**src/rtl/mem_dump_controller.sv**
```systemverilog
`default_nettype none
// ============================================================================
//  Module      : mem_dump_controller
//  Description : Debug-time memory dump sequencer. While the pipeline is
//                halted it takes over the data-memory stage address mux,
//                walks every word index from 0 to RAM_DEPTH-1 and streams
//                each dirty word to the debug unit over a valid/ready
//                handshake.
//  Revision    : 1.0 - initial release
// ----------------------------------------------------------------------------
//  Ports
//    i_clock               : clock, rising edge
//    i_soft_reset          : asynchronous reset, active low
//    i_start_dump          : single-cycle dump request (honoured in IDLE only)
//    i_pipeline_halted     : pipeline stopped, memory stage free
//    i_dato_mem            : memory-stage debug read data (1-cycle latency)
//    i_bit_sucio           : dirty bit of the addressed word
//    i_tx_ready            : debug unit accepts the presented word
//    o_control_address_mem : 1 = memory stage uses the debug address
//    o_enable_mem_datos    : memory enable for the debug read
//    o_address_debug_unit  : byte address (word index << 2)
//    o_word_valid          : o_word_data / o_word_addr valid
//    o_word_data           : captured word
//    o_word_addr           : byte address of the captured word
//    o_busy                : controller not idle
//    o_done                : one-cycle completion pulse
// ============================================================================
module mem_dump_controller #(
    parameter int RAM_DEPTH           = 1024,
    parameter int CANT_BITS_ADDR      = 12,
    parameter int CANT_BITS_REGISTROS = 32
) (
    input  logic                           i_clock,
    input  logic                           i_soft_reset,
    input  logic                           i_start_dump,
    input  logic                           i_pipeline_halted,
    input  logic [CANT_BITS_REGISTROS-1:0] i_dato_mem,
    input  logic                           i_bit_sucio,
    input  logic                           i_tx_ready,
    output logic                           o_control_address_mem,
    output logic                           o_enable_mem_datos,
    output logic [CANT_BITS_ADDR-1:0]      o_address_debug_unit,
    output logic                           o_word_valid,
    output logic [CANT_BITS_REGISTROS-1:0] o_word_data,
    output logic [CANT_BITS_ADDR-1:0]      o_word_addr,
    output logic                           o_busy,
    output logic                           o_done
);

    // Number of bits needed to represent 'value' (minimum 1).
    function automatic int clogb2(input int value);
        int n;
        n = 1;
        for (int i = 0; i < 31; i++) begin
            if ((value >> i) != 0) begin
                n = i + 1;
            end
        end
        return n;
    endfunction

    localparam int              IDX_W    = clogb2(RAM_DEPTH - 1);
    localparam logic [IDX_W-1:0] LAST_IDX = IDX_W'(RAM_DEPTH - 1);

    localparam logic [2:0] S_IDLE      = 3'd0;
    localparam logic [2:0] S_WAIT_HALT = 3'd1;
    localparam logic [2:0] S_ADDR      = 3'd2;
    localparam logic [2:0] S_READ      = 3'd3;
    localparam logic [2:0] S_CHECK     = 3'd4;
    localparam logic [2:0] S_SEND      = 3'd5;
    localparam logic [2:0] S_NEXT      = 3'd6;
    localparam logic [2:0] S_DONE      = 3'd7;

    logic [2:0]                     state_q,     state_d;
    logic [IDX_W-1:0]               idx_q,       idx_d;
    logic                           dirty_q,     dirty_d;
    logic [CANT_BITS_REGISTROS-1:0] word_data_q, word_data_d;
    logic [CANT_BITS_ADDR-1:0]      word_addr_q, word_addr_d;

    logic [CANT_BITS_ADDR-1:0]      w_byte_addr;
    logic                           w_is_last;

    // Word index zero-extended into a byte address; the two LSBs stay 0.
    assign w_byte_addr = CANT_BITS_ADDR'({idx_q, 2'b00});
    assign w_is_last   = (idx_q == LAST_IDX);

    // ------------------------------------------------------------------
    // State and datapath registers
    // ------------------------------------------------------------------
    always_ff @(posedge i_clock or negedge i_soft_reset) begin
        if (!i_soft_reset) begin
            state_q     <= S_IDLE;
            idx_q       <= '0;
            dirty_q     <= 1'b0;
            word_data_q <= '0;
            word_addr_q <= '0;
        end else begin
            state_q     <= state_d;
            idx_q       <= idx_d;
            dirty_q     <= dirty_d;
            word_data_q <= word_data_d;
            word_addr_q <= word_addr_d;
        end
    end

    // ------------------------------------------------------------------
    // Next-state logic
    // ------------------------------------------------------------------
    always_comb begin
        state_d = state_q;
        case (state_q)
            S_IDLE: begin
                if (i_start_dump) begin
                    state_d = S_WAIT_HALT;
                end
            end
            S_WAIT_HALT: begin
                if (i_pipeline_halted) begin
                    state_d = S_ADDR;
                end
            end
            S_ADDR: begin
                state_d = i_pipeline_halted ? S_READ : S_WAIT_HALT;
            end
            S_READ: begin
                state_d = i_pipeline_halted ? S_CHECK : S_WAIT_HALT;
            end
            S_CHECK: begin
                if (!i_pipeline_halted) begin
                    state_d = S_WAIT_HALT;
                end else begin
                    state_d = dirty_q ? S_SEND : S_NEXT;
                end
            end
            S_SEND: begin
                // Captured word is already held, so halt loss is ignored
                // until the debug unit takes it.
                if (i_tx_ready) begin
                    state_d = S_NEXT;
                end
            end
            S_NEXT: begin
                if (!i_pipeline_halted) begin
                    state_d = S_WAIT_HALT;
                end else begin
                    state_d = w_is_last ? S_DONE : S_ADDR;
                end
            end
            S_DONE: begin
                state_d = S_IDLE;
            end
            default: begin
                state_d = S_IDLE;
            end
        endcase
    end

    // ------------------------------------------------------------------
    // Datapath updates: index walk and word capture
    // ------------------------------------------------------------------
    always_comb begin
        idx_d       = idx_q;
        dirty_d     = dirty_q;
        word_data_d = word_data_q;
        word_addr_d = word_addr_q;

        if ((state_q == S_IDLE) && i_start_dump) begin
            idx_d = '0;
        end

        // Index only moves on a completed NEXT; a halt loss keeps it so
        // the same word is read again after re-halt.
        if ((state_q == S_NEXT) && i_pipeline_halted && !w_is_last) begin
            idx_d = idx_q + IDX_W'(1);
        end

        // Read data becomes valid one cycle after the address; sample it
        // only on the edge that actually moves READ -> CHECK.
        if ((state_q == S_READ) && i_pipeline_halted) begin
            word_data_d = i_dato_mem;
            dirty_d     = i_bit_sucio;
            word_addr_d = w_byte_addr;
        end
    end

    // ------------------------------------------------------------------
    // Output decode (Moore)
    // ------------------------------------------------------------------
    always_comb begin
        o_control_address_mem = 1'b0;
        o_enable_mem_datos    = 1'b0;
        o_address_debug_unit  = '0;
        o_word_valid          = 1'b0;
        o_busy                = (state_q != S_IDLE);
        o_done                = 1'b0;
        case (state_q)
            S_ADDR, S_READ: begin
                o_control_address_mem = 1'b1;
                o_enable_mem_datos    = 1'b1;
                o_address_debug_unit  = w_byte_addr;
            end
            S_CHECK, S_NEXT: begin
                o_control_address_mem = 1'b1;
                o_address_debug_unit  = w_byte_addr;
            end
            S_SEND: begin
                o_control_address_mem = 1'b1;
                o_address_debug_unit  = w_byte_addr;
                o_word_valid          = 1'b1;
            end
            S_DONE: begin
                o_done = 1'b1;
            end
            default: begin
                o_done = 1'b0;
            end
        endcase
    end

    assign o_word_data = word_data_q;
    assign o_word_addr = word_addr_q;

endmodule
`default_nettype wire

```
**config.mk**
```make
export PLATFORM = ihp-sg13g2
export DESIGN_NAME = mem_dump_controller
export DESIGN_NICKNAME = d
export VERILOG_FILES = /design/src/rtl/mem_dump_controller.sv
export SDC_FILE = /design/constraint.sdc
export NUM_CORES = 1
export LEC_CHECK = 0
export CORE_ASPECT_RATIO = 1.1
export CORE_MARGIN = 24
export CORE_UTILIZATION = 40
export CTS_BUF_LIST = sg13g2_buf_8
export DETAILED_ROUTE_END_ITERATION = 10
export DONT_BUFFER_PORTS = 1
export GPL_ROUTABILITY_DRIVEN = 0
export SYNTH_ARGS = -nofsm -noshare
export SYNTH_HDL_FRONTEND = slang
export SYNTH_SLANG_ARGS = --single-unit
```
**constraint.sdc**
```tcl
create_clock -name i_clock -period 1.7 [get_ports i_clock]
set_clock_uncertainty 0.2 [all_clocks]
set_input_delay 0.34 -clock i_clock [delete_from_list [all_inputs] [get_ports i_clock]]
set_output_delay 0.34 -clock i_clock [all_outputs]
set_load 0.01 [all_outputs]
```
==> flow_summary.toml, run 1 <==
[synth]
yosys.area.top_type = "dfrbpq_1"
synth_seq_cells = 56
netlist_area_sq_mm = 0.00469
ys_types = 33
yosysWarningCount = 1
synthFlopType = "dfrbpq_1"
synth.most_common_cell = "dfrbpq_1"
synth.top_cells.by_area = "dfrbpq_1 59%, mux2_1 17%, buf_8 2.5%"
avgSynthCellArea_sq_um = 22.0
netlist.area_leader.share = 0.585
ys_top_cells_by_count = "56 x dfrbpq_1, 43 x mux2_1, 10 x nand2_1"
synthCells = 213
synth.yosys.seq_area_share = 0.585

[setup_path]
cp_max_fo = 7
cp.arrival_ns = 1.02
setup.worst_path.start_class = "flip-flop"
critPathRequiredTime_ns = 1.16
critical_path_class = "reg2out"
worstSetupEndpointType = "output port"

[timing]
grt_setup_unrepaired = "no"
slew-limit-headroom = 0.880
setup_viol = 0
holdWs_ns = 0.0478
hold_violations = 0
fin_tns_setup_ns = 0
tightest_slew_ns = 0.302
period_minus_slack_ns = 1.56
fmax_mhz = 640
fin_crit_sh = 0.919
drv_fanout = 0
drv_slew = 0

[cts]
cts_made_buffers = 9
postCtsHoldBufs = 0
clockBufferDepth = 2
cts_root_buffer = "buf_8"
htree_levels = 3
clock-sinks = 56
path_clk_slew_ns = 0.03
cts_tree = "built"
clk_latency_ns = 0.17

[flow_run]
cap_violations = 0

[cells_and_area]
insertedDiodeCount = 0
num-nets-final = 273
area_growth_pct = 5.15
final_cells = 233
drive_gt1_frac = 0.0858
final_area_sq_mm = 0.00493

[detailed_routing]
wl_per_cell_um = 40.3
antenna_left = 0
wirelength_um = 9390
vias = 1626
drt_iter0_markers = 136
via_per_inst = 6.98
drc_errors = 0
first_pass_iters = 4

[placed_design]
portBuffers = 0
dp.cells = 224
placed_area_sq_mm = 0.00471
dp_hpwl_um = 7420

[floorplanning]
num_rows = 29
die_w_um = 151
initial_core_util = 0.414
ios = 99
die_y_um = 162
die_area_sq_mm = 0.0244
tap_cells = 0
core-area_sq_mm = 0.0113

[run_status]
status = "complete, no violations"

[global_routing]
grt-ovfl-total = 0
grt_pass1_vias = 1699
grt_antenna_before_repair = 0
grt_first_pass_wirelength_um = 13900
grt_max_degree = 57
grt_usage = 0.0531

[min_path]
hold_path.class = "in2reg"

[power]
power.density_mw_per_mm2 = 860
p_total_mw = 4.24
ir_drop_mv = 4.02
leakagePower_nw = 424
-- area by class of cell --
type / instances / area (sq um)
inverters: 10 / 56.2
flip-flops and latches: 56 / 2740
clock buffers: 9 / 212
tie cells: 4 / 29.0
repair buffers: 21 / 194
fillers: 666 / 6380
multi-input cells: 133 / 1690
-- timing repair --
item / 4_1_cts / 5_1_grt
setup buffers: 0 / 0
setup endpoints to repair: 0 / 6
resized for setup: 0 / 1
-- logic make-up (layout without fill, tap and decap cells) --
family,count (synthesis),in the layout,share of synthesized area
compound gates,26,26,0.0569
xor+xnor,1,1,0.00310
buf+inv,23,40,0.0527
flops,56,56,0.585
mux,44,44,0.171
other cells,1,4,0.00155
simple gates,62,62,0.130
-- metrics by stage --
| stage | utilization | setup slack, ns |
|---|---|---|
| 2_1_floorplan | - | 0.348 |
| 3_3_place_gp | 0.417 | 0.263 |
| 3_5_place_dp | 0.417 | 0.236 |
| 4_1_cts | 0.435 | 0.0423 |
| 5_1_grt | 0.436 | 0.0463 |
| 6_report | 0.436 | 0.137 |
-- report_power, final --
part | switching, mW | internal, mW
Sequential | 0.338 | 2.47
Combinational | 0.331 | 0.407
Clock | 0.305 | 0.390
-- cells in the final DEF (no fill, tap or decap), types with 3 or more instances in the layout --
master,instances
dfrbpq_1,56
mux2_1,43
buf_1,17
buf_8,11
nand2_1,10
and2_1,9
inv_1,9
o21ai_1,9
nor3_1,8
a21oi_1,8
nand4_1,5
nor2_1,4
nand2b_1,4
a22oi_1,4
tielo,4
a221oi_1,3
nor4_1,3
nand3_1,3
or3_1,3
-- routing by layer --
| metal | part of all wire | global-route usage | routed length, um |
|---|---|---|---|
| Metal4 | 0.014 | 0 | 135 |
| Metal2 | 0.46 | 0.118 | 4350 |
| Metal5 | 0 | 0 | 0 |
| Metal3 | 0.52 | 0.0967 | 4900 |
-- path summary, 6_finish.rpt --
check                                  start                      end  slack, ns  cells past startpoint
worst max-delay path              state_q[0]  o_address_debug_unit[6]       0.14                      4
worst min-delay path            i_start_dump                 idx_q[9]       0.05                      1
worst max register to register    state_q[1]           o_word_addr[6]       0.26                      4
worst min register to register      idx_q[9]                 idx_q[9]       0.13                      2
max in group asynchronous       i_soft_reset           o_word_data[8]       1.19                      0
min in group asynchronous       i_soft_reset          o_word_data[22]       0.07                      0
-- state kept, by name, indices dropped and copies added (netlist names) --
| name | cells |
|---|---|
| o_word_addr | 10 |
| idx_q | 10 |
| state_q | 3 |
| o_word_data | 32 |
| dirty_q | 1 |
-- worst max-delay path, stage by stage, from the launching register on --
cell	delay, ns
dfrbpq_1	0.24
and2_1	0.12
and2_1	0.22
nor2_2	0.13
and2_1	0.14
Power figures use the tool's default switching activity.
==> run 2, diff against run 1 <==
CTS_BUF_LIST = not set   (was sg13g2_buf_8)
PLACE_DENSITY = 0.61   (was not set)
clock period = 1.65 ns   (was 1.7 ns; I/O delays follow)
==> run 2 against run 1 <==
  * Highest routed layer unchanged
  * Via count grew 3.0%
  * Sequential share of layout area shrank 2.8 points
  * Largest cell class unchanged
  * Sequential power grew 3%
  * Setup slack lost 0.061 ns
  * Worst hold slack lost 0.040 ns
==> flow_summary.toml, run 2 (synthesis results as in run 1) <==
[run_status]
status = "complete, no violations"

[global_routing]
grt_pass1_vias = 1762
grt_antenna_before_repair = 0
grt_first_pass_wirelength_um = 13700
grt-ovfl-total = 0
grt_usage = 0.0522
grt_max_degree = 57

[timing]
drv_slew = 0
fin_tns_setup_ns = 0
fin_crit_sh = 0.954
fmax_mhz = 635
period_minus_slack_ns = 1.57
setup_slack_ns = 0.0756
setup_viol = 0
tightest_slew_ns = 0.277
slew-limit-headroom = 0.889
hold_violations = 0
holdWs_ns = 0.00734
drv_fanout = 0
grt_setup_unrepaired = "yes"

[floorplanning]
die_y_um = 162
num_rows = 29
ios = 99
core-area_sq_mm = 0.0113
die_area_sq_mm = 0.0244
tap_cells = 0
die_w_um = 151
initial_core_util = 0.414

[detailed_routing]
wl_metal4_um = 37
drt_iter0_markers = 91
drc_errors = 0
wl_per_cell_um = 38.2
wirelength_metal2_um = 4630
via_per_inst = 6.59
wirelength_um = 9710
wl_metal3_um = 5050
antenna_left = 0
vias = 1674
first_pass_iters = 4

[setup_path]
crit_path_frequent_cell = "and2_1"
cp.arrival_ns = 1.04
cp_max_fo = 7
path_cells = "and2_1 -> and2_1 -> buf_1 -> nor3_1"
critical-path-max-stage-delay_ns = 0.24
setup.worst_path.start_class = "flip-flop"
worstSetupEndpointType = "output port"
cpMaxStageDelayCell = "dfrbpq_1"
critical_path_class = "reg2out"
critPathRequiredTime_ns = 1.12

[cells_and_area]
final_area_sq_mm = 0.00519
drive_gt1_frac = 0.0827
insertedDiodeCount = 0
largest_register_ffs = 32
area_growth_pct = 10.6
final_cell_mix = "56 x dfrbpq_1, 43 x mux2_1, 23 x dlygate4sd3_1"
finish.utilization = 0.458
final_cells = 254
num-nets-final = 294
final_common_cell = "dfrbpq_1"

[power]
p_sw_frac = 0.234
power_switching_mw = 0.967
power.density_mw_per_mm2 = 797
clkPwrFrac = 0.114
leakagePower_nw = 416
p_comb_frac = 0.186
ir_drop_mv = 8.87
p_total_mw = 4.13
power_frac_seq = 0.700
power.internal_mw = 3.17

[placed_design]
place_ws_ns = 0.243
placed_area_sq_mm = 0.00467
dp_hpwl_um = 7230
portBuffers = 0
dp.cells = 222

[cts]
cts_root_buffer = "buf_4"
htree_levels = 3
path_clk_slew_ns = 0.05
cts_made_buffers = 9
clk_latency_ns = 0.23
postCtsSetupRepairBufs = 0
cts_tree = "built"
clock-sinks = 56
clockBufferDepth = 2

[min_path]
hold_path.class = "in2async"

[flow_run]
cap_violations = 0
## run 2: cell types whose count changed in the layout (fill, tap and decap cells not counted)
cell           previous run  this run
buf_1                    17        15
buf_2                     1         3
buf_4                     1        10
buf_8                    11         0
dlygate4sd3_1             0        23
nor3_1                    8         7
nor3_2                    0         1
## run 2: cell type report
type	count	area, sq um
Sequential cell	56	2740
Multi-Input combinational cell	133	1700
Fill cell	622	6130
Inverter	10	56.2
Clock buffer	9	131
Tie cell	4	29.0
Timing Repair Buffer	42	526
## run 2: path summary, 6_finish.rpt
check	startpoint	end	slack, ns	cells past startpoint
min in group i_clock	i_dato_mem[27]	o_word_data[27]	0.03	1
worst max register to register	state_q[2]	idx_q[5]	0.20	5
worst min-delay path	i_soft_reset	idx_q[9]	0.007	0
worst max-delay path	state_q[2]	o_address_debug_unit[5]	0.08	4
max in group asynchronous	i_soft_reset	o_word_addr[7]	0.70	1
worst min register to register	dirty_q	dirty_q	0.15	1
## run 2: repair_timing
item | 4_1_cts | 5_1_grt
hold buffers | 1 | 22
endpoints found under the setup margin | 0 | 7
endpoints found under the hold margin | 1 | 21
resized for setup | 0 | 2
## run 2: routing by layer
metal	up-vias	track usage	part of all wire
Metal1	875	-	-
Metal2	791	0.112	0.48
Metal3	8	0.0974	0.52
Metal4	0	0.000372	0.0038
Metal5	-	0	0
## run 2: critical path, delay by kind of cell, from the launching register on
family	cells	cell delay, ns
AND/OR/NAND/NOR	3	0.44
flip-flops	1	0.24
buffers and inverters	1	0.14
## run 2: power by group through the flow
stage / Clock (mW) / Combinational, mW / Sequential (mW)
finish: 0.471 / 0.768 / 2.89
global route: 0.530 / 0.856 / 2.96
CTS: 0.492 / 0.727 / 2.91
detailed placement: 0 / 0.720 / 2.93
global placement: 0 / 0.708 / 2.94
floorplan: 0 / 0.650 / 2.80
==> run 3, diff against run 2 <==
CAP_MARGIN = 20   (was not set)
CORE_UTILIZATION = 35   (was 40)
PLACE_DENSITY = 0.55   (was 0.61)
clock period = 1.75 ns   (was 1.65 ns; I/O delays follow)
==> run 3 against run 2 <==
  * Routed wire length is 3.4% lower
  * Die area up 9.8%
  * Count of clock-buffer cells in the layout unchanged
  * Design area shrank 6.8%
  * Critical path depth unchanged
  * Setup slack improved by 0.074 ns
  * Highest routed layer unchanged
  * Non-clock buffer count fell by 21
  * Register-to-register slack improved by 0.06 ns
  * Final cell count fell by 8.3%
  * First-iteration DRC count grew 4.4%
  * Largest power group unchanged
  * Combinational power fell by 10%
==> flow_summary.toml, run 3 (synthesis results as in run 1) <==
[run_status]
status = "complete, no violations"

[floorplanning]
die_y_um = 169
die_w_um = 158
tap_cells = 0
initial_core_util = 0.364
die_area_sq_mm = 0.0268
core-area_sq_mm = 0.0129
ios = 99
num_rows = 31

[setup_path]
rr_worst_depth = 5
setup.worst_path.start_class = "flip-flop"
critPathRequiredTime_ns = 1.20
ff2ff_setup_slack_ns = 0.26
rr_endpoint = "o_word_data[28]"
cp.arrival_ns = 1.05
r2r_start = "state_q[1]"
worstSetupEndpointType = "output port"
cp_max_fo = 7
critical_path_class = "reg2out"

[detailed_routing]
first_pass_iters = 4
wl_metal3_um = 5030
wl_metal4_um = 62
vias = 1644
wirelength_metal2_um = 4290
drt_iter0_markers = 95
antenna_left = 0
wirelength_um = 9380
via_per_inst = 7.06
wl_per_cell_um = 40.3
drc_errors = 0

[cts]
cts_tree = "built"
clockBufferDepth = 2
clock-sinks = 56
cts_made_buffers = 9
path_clk_slew_ns = 0.05
postCtsSetupRepairBufs = 0
cts_root_buffer = "buf_4"
clk_latency_ns = 0.23
htree_levels = 3

[timing]
drv_slew = 0
setup_slack_ns = 0.150
drv_fanout = 0
tightest_slew_ns = 0.341
setup_viol = 0
fin_crit_sh = 0.914
fin_tns_setup_ns = 0
hold_violations = 0
period_minus_slack_ns = 1.60
fmax_mhz = 625
grt_setup_unrepaired = "no"
slew-limit-headroom = 0.864

[power]
p_sw_frac = 0.235
ir_drop_mv = 4.42
p_comb_frac = 0.178
clkPwrFrac = 0.118
leakagePower_nw = 526
power_frac_seq = 0.704
power_switching_mw = 0.906
power.density_mw_per_mm2 = 799
power.internal_mw = 2.96
p_total_mw = 3.86

[cells_and_area]
insertedDiodeCount = 0
num-nets-final = 273
final_area_sq_mm = 0.00484
drive_gt1_frac = 0.0773
largest_register_ffs = 32
final_common_cell = "dfrbpq_1"
finish.utilization = 0.375
final.fill_count = 785
final_cell_mix = "56 x dfrbpq_1, 43 x mux2_1, 16 x buf_1"
area_growth_pct = 3.17

[global_routing]
grt_first_pass_wirelength_um = 13500
grt_antenna_before_repair = 0
grt_pass1_vias = 1781
grt_max_degree = 57
grt_usage = 0.0473
grt-ovfl-total = 0

[min_path]
hold_path.class = "in2async"

[placed_design]
dp_hpwl_um = 7250
place_ws_ns = 0.234
portBuffers = 0
placed_area_sq_mm = 0.00465

[flow_run]
cap_violations = 0
run 3: changes by cell type in the layout (fill, tap and decap cells not counted):
cell / change
buf_1: +1
buf_2: -1
buf_4: -1
dlygate4sd3_1: -20
nor3_1: +1
nor3_2: -1
run 3: routing by layer:
metal / track usage / part of all wire
Metal2: 0.103 / 0.46
Metal3: 0.0873 / 0.54
Metal4: 0 / 0.0066
Metal5: 0 / 0
run 3: cell type report:
class	count	area (sq um)	share of cell area
repair buffers	21	183	0.0379
tie cells	4	29.0	0.00600
inverters	10	56.2	0.0116
multi-input cells	133	1690	0.350
clock buffers	9	131	0.0270
flip-flops and latches	56	2740	0.567
run 3: metrics by stage:
stage          std cells  hold slack (ns)
2_1_floorplan        216           0.0860
3_3_place_gp         221            0.134
3_5_place_dp         221            0.141
4_1_cts              231           0.0210
5_1_grt              233          0.00204
6_report             233           0.0217
run 3: worst max-delay path by stage:
stage,from,to,slack (ns),cells past startpoint
after floorplan,state_q[0],o_address_debug_unit[2],0.39,5
after global placement,i_pipeline_halted,o_word_data[27],0.24,5
after detailed placement,i_pipeline_halted,o_word_data[23],0.23,5
after CTS,state_q[2],o_address_debug_unit[6],0.01,4
after global routing,state_q[2],o_address_debug_unit[6],0.01,4
final,state_q[2],o_address_debug_unit[6],0.15,4
run 3: power by group through the flow:
stage	Clock, mW	Sequential (mW)	Combinational [mW]
after CTS	0.479	2.74	0.689
after global placement	0	2.77	0.663
after global routing	0.524	2.78	0.767
final	0.455	2.72	0.688
after detailed placement	0	2.76	0.683
after floorplan	0	2.64	0.613
run 3: critical path, stage by stage, from the launching register on:
cell and delay (ns):
dfrbpq_1 0.25, and2_1 0.13, and2_1 0.19, nor2_2 0.12, and2_1 0.13
run 3: repair_timing:
item	CTS	global route
hold buffers	1	2
gates resized for setup	0	1
endpoints found under the hold margin	1	5
endpoints found under the setup margin	0	6
